--- src/rtl/strip_alloc.sv ---
// strip_alloc: places items into the first ROM-suggested strip that has room, tracking per-strip fill.
// Define STRIP_ALLOC_STATS_EN to add the alloc_cnt/fail_cnt outputs.
module strip_alloc #(
    parameter int NUM_STRIPS = 15,
    parameter int STRIP_CAP  = 64,
    parameter int WIDTH_W    = 7
) (
    input  logic               clk,
    input  logic               rst_n,
    input  logic               req_valid,
    output logic               req_ready,
    input  logic [4:0]         req_height,
    input  logic [WIDTH_W-1:0] req_width,
    input  logic               clear,
    output logic               rom_en,
    output logic [3:0]         rom_addr,
    input  logic [3:0]         rom_id1,
    input  logic [3:0]         rom_id2,
    input  logic [3:0]         rom_id3,
    output logic               res_valid,
    input  logic               res_ready,
    output logic [3:0]         res_strip,
    output logic [WIDTH_W-1:0] res_offset,
    output logic               res_fail
`ifdef STRIP_ALLOC_STATS_EN
    ,
    output logic [15:0]        alloc_cnt,
    output logic [15:0]        fail_cnt
`endif
);
    typedef enum logic [1:0] {IDLE, LOOKUP, CHECK, RESP} state_t;

    state_t             state, state_nx;
    logic [1:0]         k;
    logic [WIDTH_W-1:0] width;
    logic [WIDTH_W-1:0] fill [NUM_STRIPS];
    logic [3:0]         cand;
    logic               in_range, fit, accept, bad_req, wipe;
    logic [WIDTH_W-1:0] cand_fill;
    logic [WIDTH_W:0]   sum;

    assign req_ready = state == IDLE && !clear;
    assign accept    = req_valid && req_ready;
    assign wipe      = state == IDLE && clear;
    assign bad_req   = req_height < 5'd4 || req_height > 5'd16 || req_width == '0;
    assign rom_en    = state == LOOKUP;
    assign res_valid = state == RESP;
    assign cand      = k == 2'd0 ? rom_id1 : k == 2'd1 ? rom_id2 : rom_id3;
    assign in_range  = cand != 4'hF && 32'(cand) < NUM_STRIPS;
    assign cand_fill = in_range ? fill[cand] : '0;
    // one extra bit so a full strip plus any width cannot wrap into a false fit
    assign sum       = {1'b0, cand_fill} + {1'b0, width};
    assign fit       = state == CHECK && in_range && sum <= (WIDTH_W+1)'(STRIP_CAP);

    always_ff @(posedge clk or negedge rst_n)
        if (!rst_n) state <= IDLE;
        else        state <= state_nx;

    always_comb begin
        state_nx = state;
        case (state)
            IDLE:    state_nx = accept ? (bad_req ? RESP : LOOKUP) : IDLE;
            LOOKUP:  state_nx = CHECK;
            CHECK:   state_nx = (fit || k == 2'd2) ? RESP : CHECK;
            RESP:    state_nx = res_ready ? IDLE : RESP;
            default: state_nx = IDLE;
        endcase
    end

    always_ff @(posedge clk or negedge rst_n) begin
        if (!rst_n) begin
            k          <= '0;
            width      <= '0;
            rom_addr   <= '0;
            res_strip  <= 4'hF;
            res_offset <= '0;
            res_fail   <= 1'b0;
            for (int i = 0; i < NUM_STRIPS; i++) fill[i] <= '0;
        end else begin
            if (wipe)
                for (int i = 0; i < NUM_STRIPS; i++) fill[i] <= '0;
            if (accept) begin
                width <= req_width;
                if (bad_req) begin
                    res_strip  <= 4'hF;
                    res_offset <= '0;
                    res_fail   <= 1'b1;
                end else
                    rom_addr <= req_height <= 5'd12 ? 4'(req_height - 5'd4) : 4'd9;
            end
            if (state == LOOKUP) k <= '0;
            if (state == CHECK) begin
                if (fit) begin
                    res_strip  <= cand;
                    res_offset <= cand_fill;
                    res_fail   <= 1'b0;
                    fill[cand] <= sum[WIDTH_W-1:0];
                end else if (k == 2'd2) begin
                    res_strip  <= 4'hF;
                    res_offset <= '0;
                    res_fail   <= 1'b1;
                end else
                    k <= k + 2'd1;
            end
        end
    end

`ifdef STRIP_ALLOC_STATS_EN
    always_ff @(posedge clk or negedge rst_n) begin
        if (!rst_n) begin
            alloc_cnt <= '0;
            fail_cnt  <= '0;
        end else if (wipe) begin
            alloc_cnt <= '0;
            fail_cnt  <= '0;
        end else if (res_valid && res_ready) begin
            if (!res_fail && alloc_cnt != 16'hFFFF) alloc_cnt <= alloc_cnt + 16'd1;
            if (res_fail && fail_cnt != 16'hFFFF)   fail_cnt  <= fail_cnt + 16'd1;
        end
    end
`endif
endmodule

--- config.mk ---
export PLATFORM = asap7
export DESIGN_NAME = strip_alloc
export DESIGN_NICKNAME = d
export VERILOG_FILES = /design/src/rtl/strip_alloc.sv
export SDC_FILE = /design/constraint.sdc
export NUM_CORES = 1
export LEC_CHECK = 0
export ABC_AREA = 1
export BUFFER_PORTS_ARGS = -buffer_cell BUFx2_ASAP7_75t_R
export CAP_MARGIN = 40
export CORE_ASPECT_RATIO = 1.25
export CORE_UTILIZATION = 56
export CORNER = TC
export CTS_CLUSTER_DIAMETER = 5
export CTS_CLUSTER_SIZE = 16
export DETAILED_ROUTE_END_ITERATION = 10
export GPL_ROUTABILITY_DRIVEN = 0
export GPL_TIMING_DRIVEN = 0
export MAX_ROUTING_LAYER = M5
export PLACE_DENSITY = 0.8
export SLEW_MARGIN = 20
export SYNTH_ARGS = -nofsm -noshare
export SYNTH_HDL_FRONTEND = slang
export SYNTH_SLANG_ARGS = --single-unit
--- constraint.sdc ---
# times in ps, capacitances in fF
create_clock -name clk -period 760 [get_ports clk]
set_clock_uncertainty 5 [all_clocks]
set_input_delay 0 -clock clk [delete_from_list [all_inputs] [get_ports clk]]
set_output_delay 0 -clock clk [all_outputs]
set_load 1 [all_outputs]
--- asap7_excerpts/config.mk ---
# From asap7/config.mk (excerpt)
# The design's config.mk overrides what is set with ?=.
export DONT_USE_CELLS          = *x1p*_ASAP7* *xp*_ASAP7*
export DONT_USE_CELLS          += SDF* ICG*
export IO_PLACER_H             ?= M4
export IO_PLACER_V             ?= M5
export PLACE_DENSITY ?= 0.60
export MIN_ROUTING_LAYER       ?= M2
export MIN_CLK_ROUTING_LAYER   ?= M4
export MAX_ROUTING_LAYER       ?= M7
--- asap7_excerpts/tech.lef ---
# From asap7/lef/asap7_tech_1x_201209.lef (excerpt)
LAYER M2
  TYPE ROUTING ;
  DIRECTION HORIZONTAL ;
  WIDTH 0.018 ;
  PITCH 0.045 0.036 ;
END M2
LAYER M3
  TYPE ROUTING ;
  DIRECTION VERTICAL ;
  PITCH 0.036 ;
  WIDTH 0.018 ;
END M3
LAYER M4
  TYPE ROUTING ;
  DIRECTION HORIZONTAL ;
  PITCH 0.048 ;
  WIDTH 0.024 ;
END M4
LAYER M5
  TYPE ROUTING ;
  DIRECTION VERTICAL ;
  PITCH 0.048 ;
  WIDTH 0.024 ;
END M5
LAYER M6
  TYPE ROUTING ;
  DIRECTION HORIZONTAL ;
  PITCH 0.064 ;
  WIDTH 0.032 ;
END M6
LAYER M7
  TYPE ROUTING ;
  DIRECTION VERTICAL ;
  PITCH 0.064 ;
  WIDTH 0.032 ;
  TYPE ROUTING ;
  DIRECTION VERTICAL ;
END M7
# From asap7/lef/asap7sc7p5t_28_R_1x_220121a.lef (excerpt)
SITE asap7sc7p5t
  CLASS CORE ;
  SIZE 0.054 BY 0.270 ;
END asap7sc7p5t
--- asap7_excerpts/setRC.tcl ---
# From asap7/setRC.tcl (excerpt)
# Resistance in kohm and capacitance in fF, per um of wire. Final timing uses extracted values instead.
set_layer_rc -layer M2 -resistance 4.62311E-02 -capacitance 1.84542E-01
set_layer_rc -layer M3 -resistance 3.63251E-02 -capacitance 1.53955E-01
set_layer_rc -layer M4 -resistance 2.03083E-02 -capacitance 1.89434E-01
set_layer_rc -layer M5 -resistance 1.93005E-02 -capacitance 1.71593E-01
set_layer_rc -layer M6 -resistance 1.18619E-02 -capacitance 1.76146E-01
set_layer_rc -layer M7 -resistance 1.25311E-02 -capacitance 1.47030E-01
set_wire_rc -signal -resistance 3.23151E-02 -capacitance 1.73323E-01
set_wire_rc -clock -resistance 5.13971E-02 -capacitance 1.44549E-01
--- asap7_excerpts/cells.lib ---
/* Parts of the Liberty data used for synthesis and timing (excerpt, values as in the source).
   Cells: for some kinds of gate, the type with the most total area after synthesis. Some cells of
   the worst setup path after synthesis are included. Some of that path's arcs have their delay
   table, with only the index points near the path's slews and loads. Of an arc's conditions, only
   those that set its delay on the path are kept. Units and nominal conditions, the same in each
   file, are given once. Other cells, attributes and tables are omitted. */
/* asap7/lib/NLDM/asap7sc7p5t_AO_RVT_TT_nldm_211120.lib.gz */
library (asap7sc7p5t_AO_RVT_TT_nldm_211120) {
  delay_model : table_lookup;
  capacitive_load_unit (1,ff);
  leakage_power_unit : "1pW";
  time_unit : "1ps";
  voltage_unit : "1V";
  nom_temperature : 25;
  nom_voltage : 0.7;
  operating_conditions (PVT_0P7V_25C) {
    process : 1;
    temperature : 25;
    voltage : 0.7;
  }
  lu_table_template (delay_template_7x7_x1) {
    variable_1 : input_net_transition;
    variable_2 : total_output_net_capacitance;
  }
  cell (AOI21x1_ASAP7_75t_R) {
    area : 0.11664;
    leakage_power () {
      value : 126.959;
    }
    pin (Y) {
      direction : output;
      function : "(!A1 * !B) + (!A2 * !B)";
      timing () {
        related_pin : "A2";
        timing_sense : negative_unate;
        timing_type : combinational;
        cell_rise (delay_template_7x7_x1) {
          index_1 ("20, 40");
          index_2 ("2.88, 5.76, 11.52");
          values ( \
            "22.8172, 33.9947, 56.2696", \
            "27.8388, 39.3208, 61.6117" \
          );
        }
      }
    }
    pin (A1) {
      direction : input;
      capacitance : 1.11252;
      rise_capacitance : 1.09883;
      fall_capacitance : 1.11252;
    }
    pin (A2) {
      direction : input;
      capacitance : 0.963289;
      rise_capacitance : 0.963289;
      fall_capacitance : 0.962465;
    }
    pin (B) {
      direction : input;
      capacitance : 1.13437;
      rise_capacitance : 1.13437;
      fall_capacitance : 1.1324;
    }
  }
}
/* asap7/lib/NLDM/asap7sc7p5t_INVBUF_RVT_TT_nldm_220122.lib.gz */
library (asap7sc7p5t_INVBUF_RVT_TT_nldm_211120) {
  lu_table_template (delay_template_7x7_x1) {
    variable_1 : input_net_transition;
    variable_2 : total_output_net_capacitance;
  }
  cell (BUFx2_ASAP7_75t_R) {
    area : 0.0729;
    pin (Y) {
      direction : output;
      function : "A";
      timing () {
        related_pin : "A";
        timing_sense : positive_unate;
        timing_type : combinational;
        cell_rise (delay_template_7x7_x1) {
          index_1 ("20, 40");
          index_2 ("11.52, 23.04");
          values ( \
            "43.0399, 65.9169", \
            "48.6769, 71.4952" \
          );
        }
      }
    }
    pin (A) {
      direction : input;
      capacitance : 0.534279;
      rise_capacitance : 0.534279;
      fall_capacitance : 0.53423;
    }
  }
  cell (INVx1_ASAP7_75t_R) {
    area : 0.04374;
    pin (Y) {
      direction : output;
      function : "!A";
      timing () {
        related_pin : "A";
        timing_sense : negative_unate;
        timing_type : combinational;
        cell_fall (delay_template_7x7_x1) {
          index_1 ("10, 20");
          index_2 ("0.72, 1.44, 2.88");
          values ( \
            "7.71302, 10.1596, 14.8368", \
            "10.1061, 13.3743, 18.4017" \
          );
        }
      }
    }
    pin (A) {
      direction : input;
      capacitance : 0.619928;
      rise_capacitance : 0.619928;
      fall_capacitance : 0.619647;
    }
  }
}
/* asap7/lib/NLDM/asap7sc7p5t_OA_RVT_TT_nldm_211120.lib.gz */
library (asap7sc7p5t_OA_RVT_TT_nldm_211120) {
  cell (OAI21x1_ASAP7_75t_R) {
    area : 0.11664;
    leakage_power () {
      value : 140.085;
    }
    pin (Y) {
      direction : output;
      function : "(!A1 * !A2) + (!B)";
    }
    pin (A1) {
      direction : input;
      capacitance : 1.1124;
      rise_capacitance : 1.1124;
      fall_capacitance : 1.09705;
    }
    pin (A2) {
      direction : input;
      capacitance : 0.952497;
      rise_capacitance : 0.952497;
      fall_capacitance : 0.952422;
    }
    pin (B) {
      direction : input;
      capacitance : 1.25069;
      rise_capacitance : 1.24855;
      fall_capacitance : 1.25069;
    }
  }
}
/* asap7/lib/NLDM/asap7sc7p5t_SEQ_RVT_TT_nldm_220123.lib */
library (asap7sc7p5t_SEQ_RVT_TT_nldm_220123) {
  lu_table_template (delay_template_7x7) {
    variable_1 : input_net_transition;
    variable_2 : total_output_net_capacitance;
  }
  cell (DFFASRHQNx1_ASAP7_75t_R) {
    area : 0.37908;
    leakage_power () {
      value : 288.555;
    }
    pin (QN) {
      direction : output;
      function : "IQN";
      timing () {
        related_pin : "CLK";
        timing_sense : non_unate;
        timing_type : rising_edge;
        cell_fall (delay_template_7x7) {
          index_1 ("5, 10");
          index_2 ("1.44, 2.88, 5.76");
          values ( \
            "58.133, 67.2161, 80.6453", \
            "59.8579, 68.9454, 82.3745" \
          );
        }
      }
    }
    pin (CLK) {
      direction : input;
      capacitance : 0.462899;
      rise_capacitance : 0.462899;
      fall_capacitance : 0.461096;
    }
    pin (D) {
      direction : input;
      capacitance : 0.561679;
      rise_capacitance : 0.561679;
      fall_capacitance : 0.558755;
    }
    pin (RESETN) {
      direction : input;
      capacitance : 0.73979;
      rise_capacitance : 0.73979;
      fall_capacitance : 0.737324;
    }
    pin (SETN) {
      direction : input;
      capacitance : 1.07945;
      rise_capacitance : 1.07724;
      fall_capacitance : 1.07945;
    }
    ff (IQN,IQNN) {
      clear : "!SETN";
      clocked_on : "CLK";
      next_state : "!D";
      preset : "!RESETN";
    }
  }
}
/* asap7/lib/NLDM/asap7sc7p5t_SIMPLE_RVT_TT_nldm_211120.lib.gz */
library (asap7sc7p5t_SIMPLE_RVT_TT_nldm_211120) {
  lu_table_template (delay_template_7x7_x1) {
    variable_1 : input_net_transition;
    variable_2 : total_output_net_capacitance;
  }
  cell (FAx1_ASAP7_75t_R) {
    area : 0.20412;
    pin (CON) {
      direction : output;
      function : "(!A * !B) + (!A * !CI) + (!B * !CI)";
      timing () {
        related_pin : "B";
        timing_sense : negative_unate;
        timing_type : combinational;
        when : "(!A * CI)";
        cell_rise (delay_template_7x7_x1) {
          index_1 ("20, 40, 80");
          index_2 ("1.44, 2.88, 5.76");
          values ( \
            "31.0582, 42.4856, 65.0766", \
            "37.3889, 48.8179, 71.462", \
            "48.7859, 62.1696, 84.9943" \
          );
        }
      }
    }
    pin (SN) {
      direction : output;
      function : "(A * B * !CI) + (A * !B * CI) + (!A * B * CI) + (!A * !B * !CI)";
    }
    pin (A) {
      direction : input;
      capacitance : 1.82696;
      rise_capacitance : 1.82329;
      fall_capacitance : 1.82696;
    }
    pin (B) {
      direction : input;
      capacitance : 1.99671;
      rise_capacitance : 1.99586;
      fall_capacitance : 1.99671;
    }
    pin (CI) {
      direction : input;
      capacitance : 1.49446;
      rise_capacitance : 1.4923;
      fall_capacitance : 1.49446;
    }
  }
  cell (NAND2x1_ASAP7_75t_R) {
    area : 0.08748;
    leakage_power () {
      value : 91.2355;
    }
    pin (Y) {
      direction : output;
      function : "(!A) + (!B)";
      timing () {
        related_pin : "B";
        timing_sense : negative_unate;
        timing_type : combinational;
        cell_rise (delay_template_7x7_x1) {
          index_1 ("5, 10, 20");
          index_2 ("0.72, 1.44, 2.88");
          values ( \
            "8.419, 11.4826, 17.3441", \
            "10.162, 13.1686, 19.0423", \
            "13.3084, 16.7799, 22.6515" \
          );
        }
      }
    }
    pin (A) {
      direction : input;
      capacitance : 0.990183;
      rise_capacitance : 0.990183;
      fall_capacitance : 0.953971;
    }
    pin (B) {
      direction : input;
      capacitance : 0.990331;
      rise_capacitance : 0.988843;
      fall_capacitance : 0.990331;
    }
  }
  cell (NOR2x1_ASAP7_75t_R) {
    area : 0.08748;
    leakage_power () {
      value : 82.0628;
    }
    pin (Y) {
      direction : output;
      function : "(!A * !B)";
    }
    pin (A) {
      direction : input;
      capacitance : 1.00136;
      rise_capacitance : 0.963743;
      fall_capacitance : 1.00136;
    }
    pin (B) {
      direction : input;
      capacitance : 1.01718;
      rise_capacitance : 1.01718;
      fall_capacitance : 1.01471;
    }
  }
}
-- The excerpt's cells in the synthesized netlist
- instances and area (cell type ; number ; total area (µm²)):
    DFFASRHQNx1 ; 132 ; 50.039
    NOR2x1 ; 273 ; 23.882
    OAI21x1 ; 172 ; 20.062
    AOI21x1 ; 105 ; 12.247
    NAND2x1 ; 76 ; 6.648
    INVx1 ; 62 ; 2.712
    BUFx2 ; 28 ; 2.041
    FAx1 ; 1 ; 0.204
    other types (24) ; 184 ; 22.891
    all cells ; 1033 ; 140.726

-- Worst setup path after synthesis, arc by arc
Ideal clock, no wire load.
- path type: reg2reg
- clock arrival at the launching flip-flop: 0.0 ps
- arc by arc (cell type ; pins ; edge in and out ; input transition (ps) ; load (fF) ; cell delay (ps)):
    DFFASRHQNx1 ; CLK to QN ; rise to fall ; 0.0 ; 5.62 ; 78.2
    INVx1 ; A to Y ; fall to rise ; 55.5 ; 2.20 ; 28.2
    AND3x1 ; A to Y ; rise to rise ; 32.9 ; 1.59 ; 33.7
    BUFx3 ; A to Y ; rise to rise ; 20.6 ; 10.50 ; 33.5
    BUFx2 ; A to Y ; rise to rise ; 34.7 ; 11.79 ; 47.7
    NOR3x1 ; C to Y ; rise to fall ; 55.1 ; 0.95 ; 27.0
    OAI21x1 ; A2 to Y ; fall to rise ; 26.1 ; 1.10 ; 17.0
    AOI21x1 ; A1 to Y ; rise to fall ; 20.1 ; 1.00 ; 13.3
    NOR2x1 ; A to Y ; fall to rise ; 17.0 ; 3.24 ; 23.0
    NAND2x1 ; B to Y ; rise to fall ; 33.5 ; 2.95 ; 21.6
    FAx1 ; B to CON ; fall to rise ; 26.6 ; 1.59 ; 34.4
    FAx1 ; CON to SN ; rise to fall ; 49.6 ; 0.53 ; 18.2
    BUFx2 ; A to Y ; fall to fall ; 27.0 ; 9.40 ; 40.5
    INVx1 ; A to Y ; fall to rise ; 35.7 ; 7.34 ; 44.5
    AO21x1 ; B to Y ; rise to rise ; 68.6 ; 1.58 ; 30.5
    INVx1 ; A to Y ; rise to fall ; 18.4 ; 0.99 ; 10.9
    NAND2x1 ; B to Y ; fall to rise ; 11.5 ; 1.18 ; 12.6
    NOR3x1 ; C to Y ; rise to fall ; 23.3 ; 0.96 ; 18.8
    AOI21x1 ; A2 to Y ; fall to rise ; 21.4 ; 3.59 ; 25.9
    NOR2x2 ; B to Y ; rise to fall ; 42.7 ; 3.72 ; 22.1
    BUFx4f ; A to Y ; fall to fall ; 25.8 ; 9.57 ; 31.2
    BUFx3 ; A to Y ; fall to fall ; 20.8 ; 10.33 ; 33.4
    OAI21x1 ; A1 to Y ; fall to rise ; 27.5 ; 0.56 ; 15.9
- data arrival time: 662.3 ps
- required time: 728.6 ps
- path slack: 66.3 ps

==> summary.md <==
| Metric | Value |
|---|---|
| Synth-to-layout area growth | `17.7%` |
| CP startpoint kind | `flip-flop` |
| Cells after Synth | `1033` |
| Share of cells above drive strength 1 | `0.198` |
| Vias | `around 10000` |
| Crit-path max FO | `10` |
| Int Pwr | `742 uW` |
| Routed M3 length | `1.91 mm` |
| R2R setup slack | `about 17 ps` |
| Synth Warn # | `1` |
| Die height | `19.7 um` |
| Fmax | `1.35 GHz` |
| NumNets Final | `1346` |
| Crit path time final | `743 ps` |
| Flops & latches, synth | `132` |
| Largest family of logic cells by synthesized area | `simple AND/OR/NAND/NOR gates` |
| Flop pwr share | `0.207` |
| DRC viols | `0` |
| Root buffer cell | `BUFx4` |
| Netlist cell types | `32` |
| Vias in the first global route | `between 9000 and 10000` |
| Die span in x | `16.2 um` |
| Hold WC Path Type | `in -> async` |
| Clock share of power | `0.119` |
| Row Count | `65` |
| Ant. Diodes | `0` |
| H-tree depth | `4` |
| M2 wire length | `1.16 mm` |
| Ys flop type | `DFFASRHQNx1` |
| Outcome | `complete, no violations` |
| GRT Util Overall | `0.176` |
| Xor-xnor portion of the synthesized cell area | `0.0160` |
| Synthesized area per cell | `0.136 sq um` |
| Clock Tree Buf Depth | `2` |
| Compound-Gate Fraction of Synth Area | `0.262` |
| Setup violators final | `0` |
| Post-synthesis sequential area ratio | `0.356` |
| Fin. Hold Viols | `0` |
| Crit path capture type | `flip-flop` |
| Max transition margin | `0.417` |
| Fin Hold WS | `about 2.8 ps` |
| DR iter-0 viols | `205` |
| Detail Placement HPWL | `2.55 mm` |
| Port Buffer Count | `between 40 and 50` |
| Cell mode on critical path | `AOI21x1` |
| CP Data Arrival Time | `804 ps` |
| Total power draw | `approximately 1700 uW` |
| Maximum VDD drop | `roughly 4.2 mV` |
| GR Overflow Total | `0` |
| I/O pin total | `48` |
| Clock sink count | `132` |
| Least-Margin Pin Slew | `187 ps` |
| Switching power | `about 940 uW` |
| Leakage | `0.119 uW` |
| Pins Over Slew Limit | `0` |
| Total iterations of the first detailed-routing run | `4` |
| CP max stage cell | `XOR2x2` |
| Simple logic cell fraction of the synthesized area | `0.304` |
| ANT nets after route | `0` |
| Initial Util | `0.567` |
| CP Class | `reg -> reg` |
| Post-Route WL | `between 3 and 4 mm` |
| CTS buffer count | `17` |
| Final Cycle Share | `0.978` |
| Post-layout util | `0.667` |
| Switching Fraction | `0.559` |
| Adder-cell share of the synthesized area | `0.00145` |
| M4 Wirelength | `345 um` |
| Critical Path RT | `~820 ps` |
| Fraction of registers with async set/reset | `1.00` |
| Pwr dens | `10200 nW/um^2` |
| Largest net degree at the start of global routing | `54` |
| Worst-path clk slew | `15 ps` |
| Via/cell ratio | `7.18` |
| Die ar. | `319 sq um` |
| Mapped cell area | `141 sq um` |
| Worst-skew pair later-pin latency | `86 ps` |
| Combinational Power Share | `0.674` |
| RSZ-0062 raised after global routing | `false` |
| Max_cap viols | `0` |
| Crit-path max cell delay | `63 ps` |
| First-pass GRT wire length | `5.31 mm` |
| DR WL/cell | `2.40 um` |
| CTS tree | `done` |
| Core Box Area | `between 200 and 250 sq um` |
-- power groups by stage --
| stage | combinational [uW] | sequential, uW | clock (uW) |
|---|---|---|---|
| after floorplan | 913 | 338 | 0 |
| after global placement | 1080 | 351 | 0 |
| after detailed placement | 1090 | 350 | 0 |
| after CTS | 1110 | 348 | 200 |
| after global routing | 1170 | 351 | 206 |
| final | 1130 | 348 | 200 |
-- Yosys cell counts, types with 3 or more instances --
master,number,area (sq um)
BUFx3,16,1.40
INVx2,3,0.175
AND3x1,12,1.05
BUFx4f,4,0.467
AOI21x1,105,12.2
NAND3x1,20,3.21
NOR3x1,30,4.81
BUFx12f,4,1.05
BUFx6f,4,0.583
NAND2x1,76,6.65
OAI21x1,172,20.1
DFFASRHQNx1,132,50.0
NOR2x1,273,23.9
XNOR2x2,4,0.642
XOR2x2,10,1.60
OAI22x1,6,0.875
AND2x2,11,0.962
INVx1,62,2.71
OA21x2,3,0.306
BUFx2,28,2.04
OR3x1,9,0.787
NAND2x2,4,0.583
AO21x1,33,2.89
-- what timing repair did --
action | CTS | global route
resized for setup | 5 | 5
pin swaps | 0 | 2
setup buffers | 0 | 5
setup endpoints to repair | 118 | 84
hold endpoints to repair | 161 | 0
hold buffers | 79 | 0
-- layout make-up --
class                           instances  area, sq um
Fill cell                            1298         82.7
Multi-Input combinational cell        778         82.1
Sequential cell                       132         50.0
Timing Repair Buffer                  133         10.5
Tie cell                              132         5.77
Buffer                                 56         5.64
Clock buffer                           25         4.45
Tap cell                              130         3.79
Inverter                               66         3.05
Clock inverter                          3        0.233
-- state kept, by name, indices dropped and copies added (netlist names) --
signal	count
fill	105
k	2
res_fail	1
res_offset	7
res_strip	4
rom_addr	4
state	2
width	7
-- logic make-up after synthesis --
group / count (synthesis)
DFF: 132
other: 1
xor gates and xnor gates: 14
buffers and inverters: 122
and+or+nand+nor: 440
adders and majority gates: 1
AOI/OAI and AO/OA: 323
-- routing by layer --
layer | track usage | share of wire | vias to the layer above
M7 | - | 0 | -
M6 | - | 0 | 0
M5 | 0.0273 | 0.019 | 0
M4 | 0.0264 | 0.099 | 63
M3 | 0.302 | 0.55 | 684
M2 | 0.297 | 0.33 | 5874
M1 | - | - | 3822
-- path summary, 6_finish.rpt --
kind	startpoint	to	cells past startpoint
setup / recovery	k[1]	res_strip[3]	25
hold / removal	rst_n	fill[78]	5
setup reg to reg	k[1]	res_strip[3]	25
hold reg to reg	res_offset[6]	res_offset[6]	2
max in group asynchronous	rst_n	res_strip[0]	6
min in group clk	req_height[4]	res_offset[1]	6
-- worst max-delay path, delay by kind of cell (launching register included) --
family          cells  cell delay (ps)
simple gates        9              217
buf+inv             8              205
compound gates      6              114
xor+xnor            1               63
flops               1               59
fa+ha+maj           1               36
-- layout by cell type (no fill, tap or decap), types with 2 or more instances in the layout --
cell	count
TIEHIx1	132
OAI21x1	172
AO21x1	33
NOR3x1	30
BUFx3	22
NAND2x2	4
OA211x2	2
INVx2	5
BUFx10	19
INVx1	59
XNOR2x2	4
BUFx24	2
BUFx6f	4
BUFx4f	6
DFFASRHQNx1	132
AND2x2	11
XOR2x2	10
BUFx12f	4
INVx4	3
AND3x1	12
NAND3x1	20
BUFx2	154
NAND2x1	76
OA21x2	3
INVx3	2
NOR2x1	273
AOI21x1	105
OR3x1	9
OAI22x1	6
AOI22x1	2
NOR2x2	2
-- through the flow --
stage	std cells	instance area [sq um]	setup slack, ps	TNS, ps
after detailed placement	1343	155	-53.1	-4216
after global placement	1341	154	-48.5	-3647
after CTS	1450	165	3.38	0
after global routing	1455	166	0.796	0
after floorplan	1164	146	66.3	0
final	1455	166	17.0	0
No activity file was read; power rests on OpenSTA's default activity.
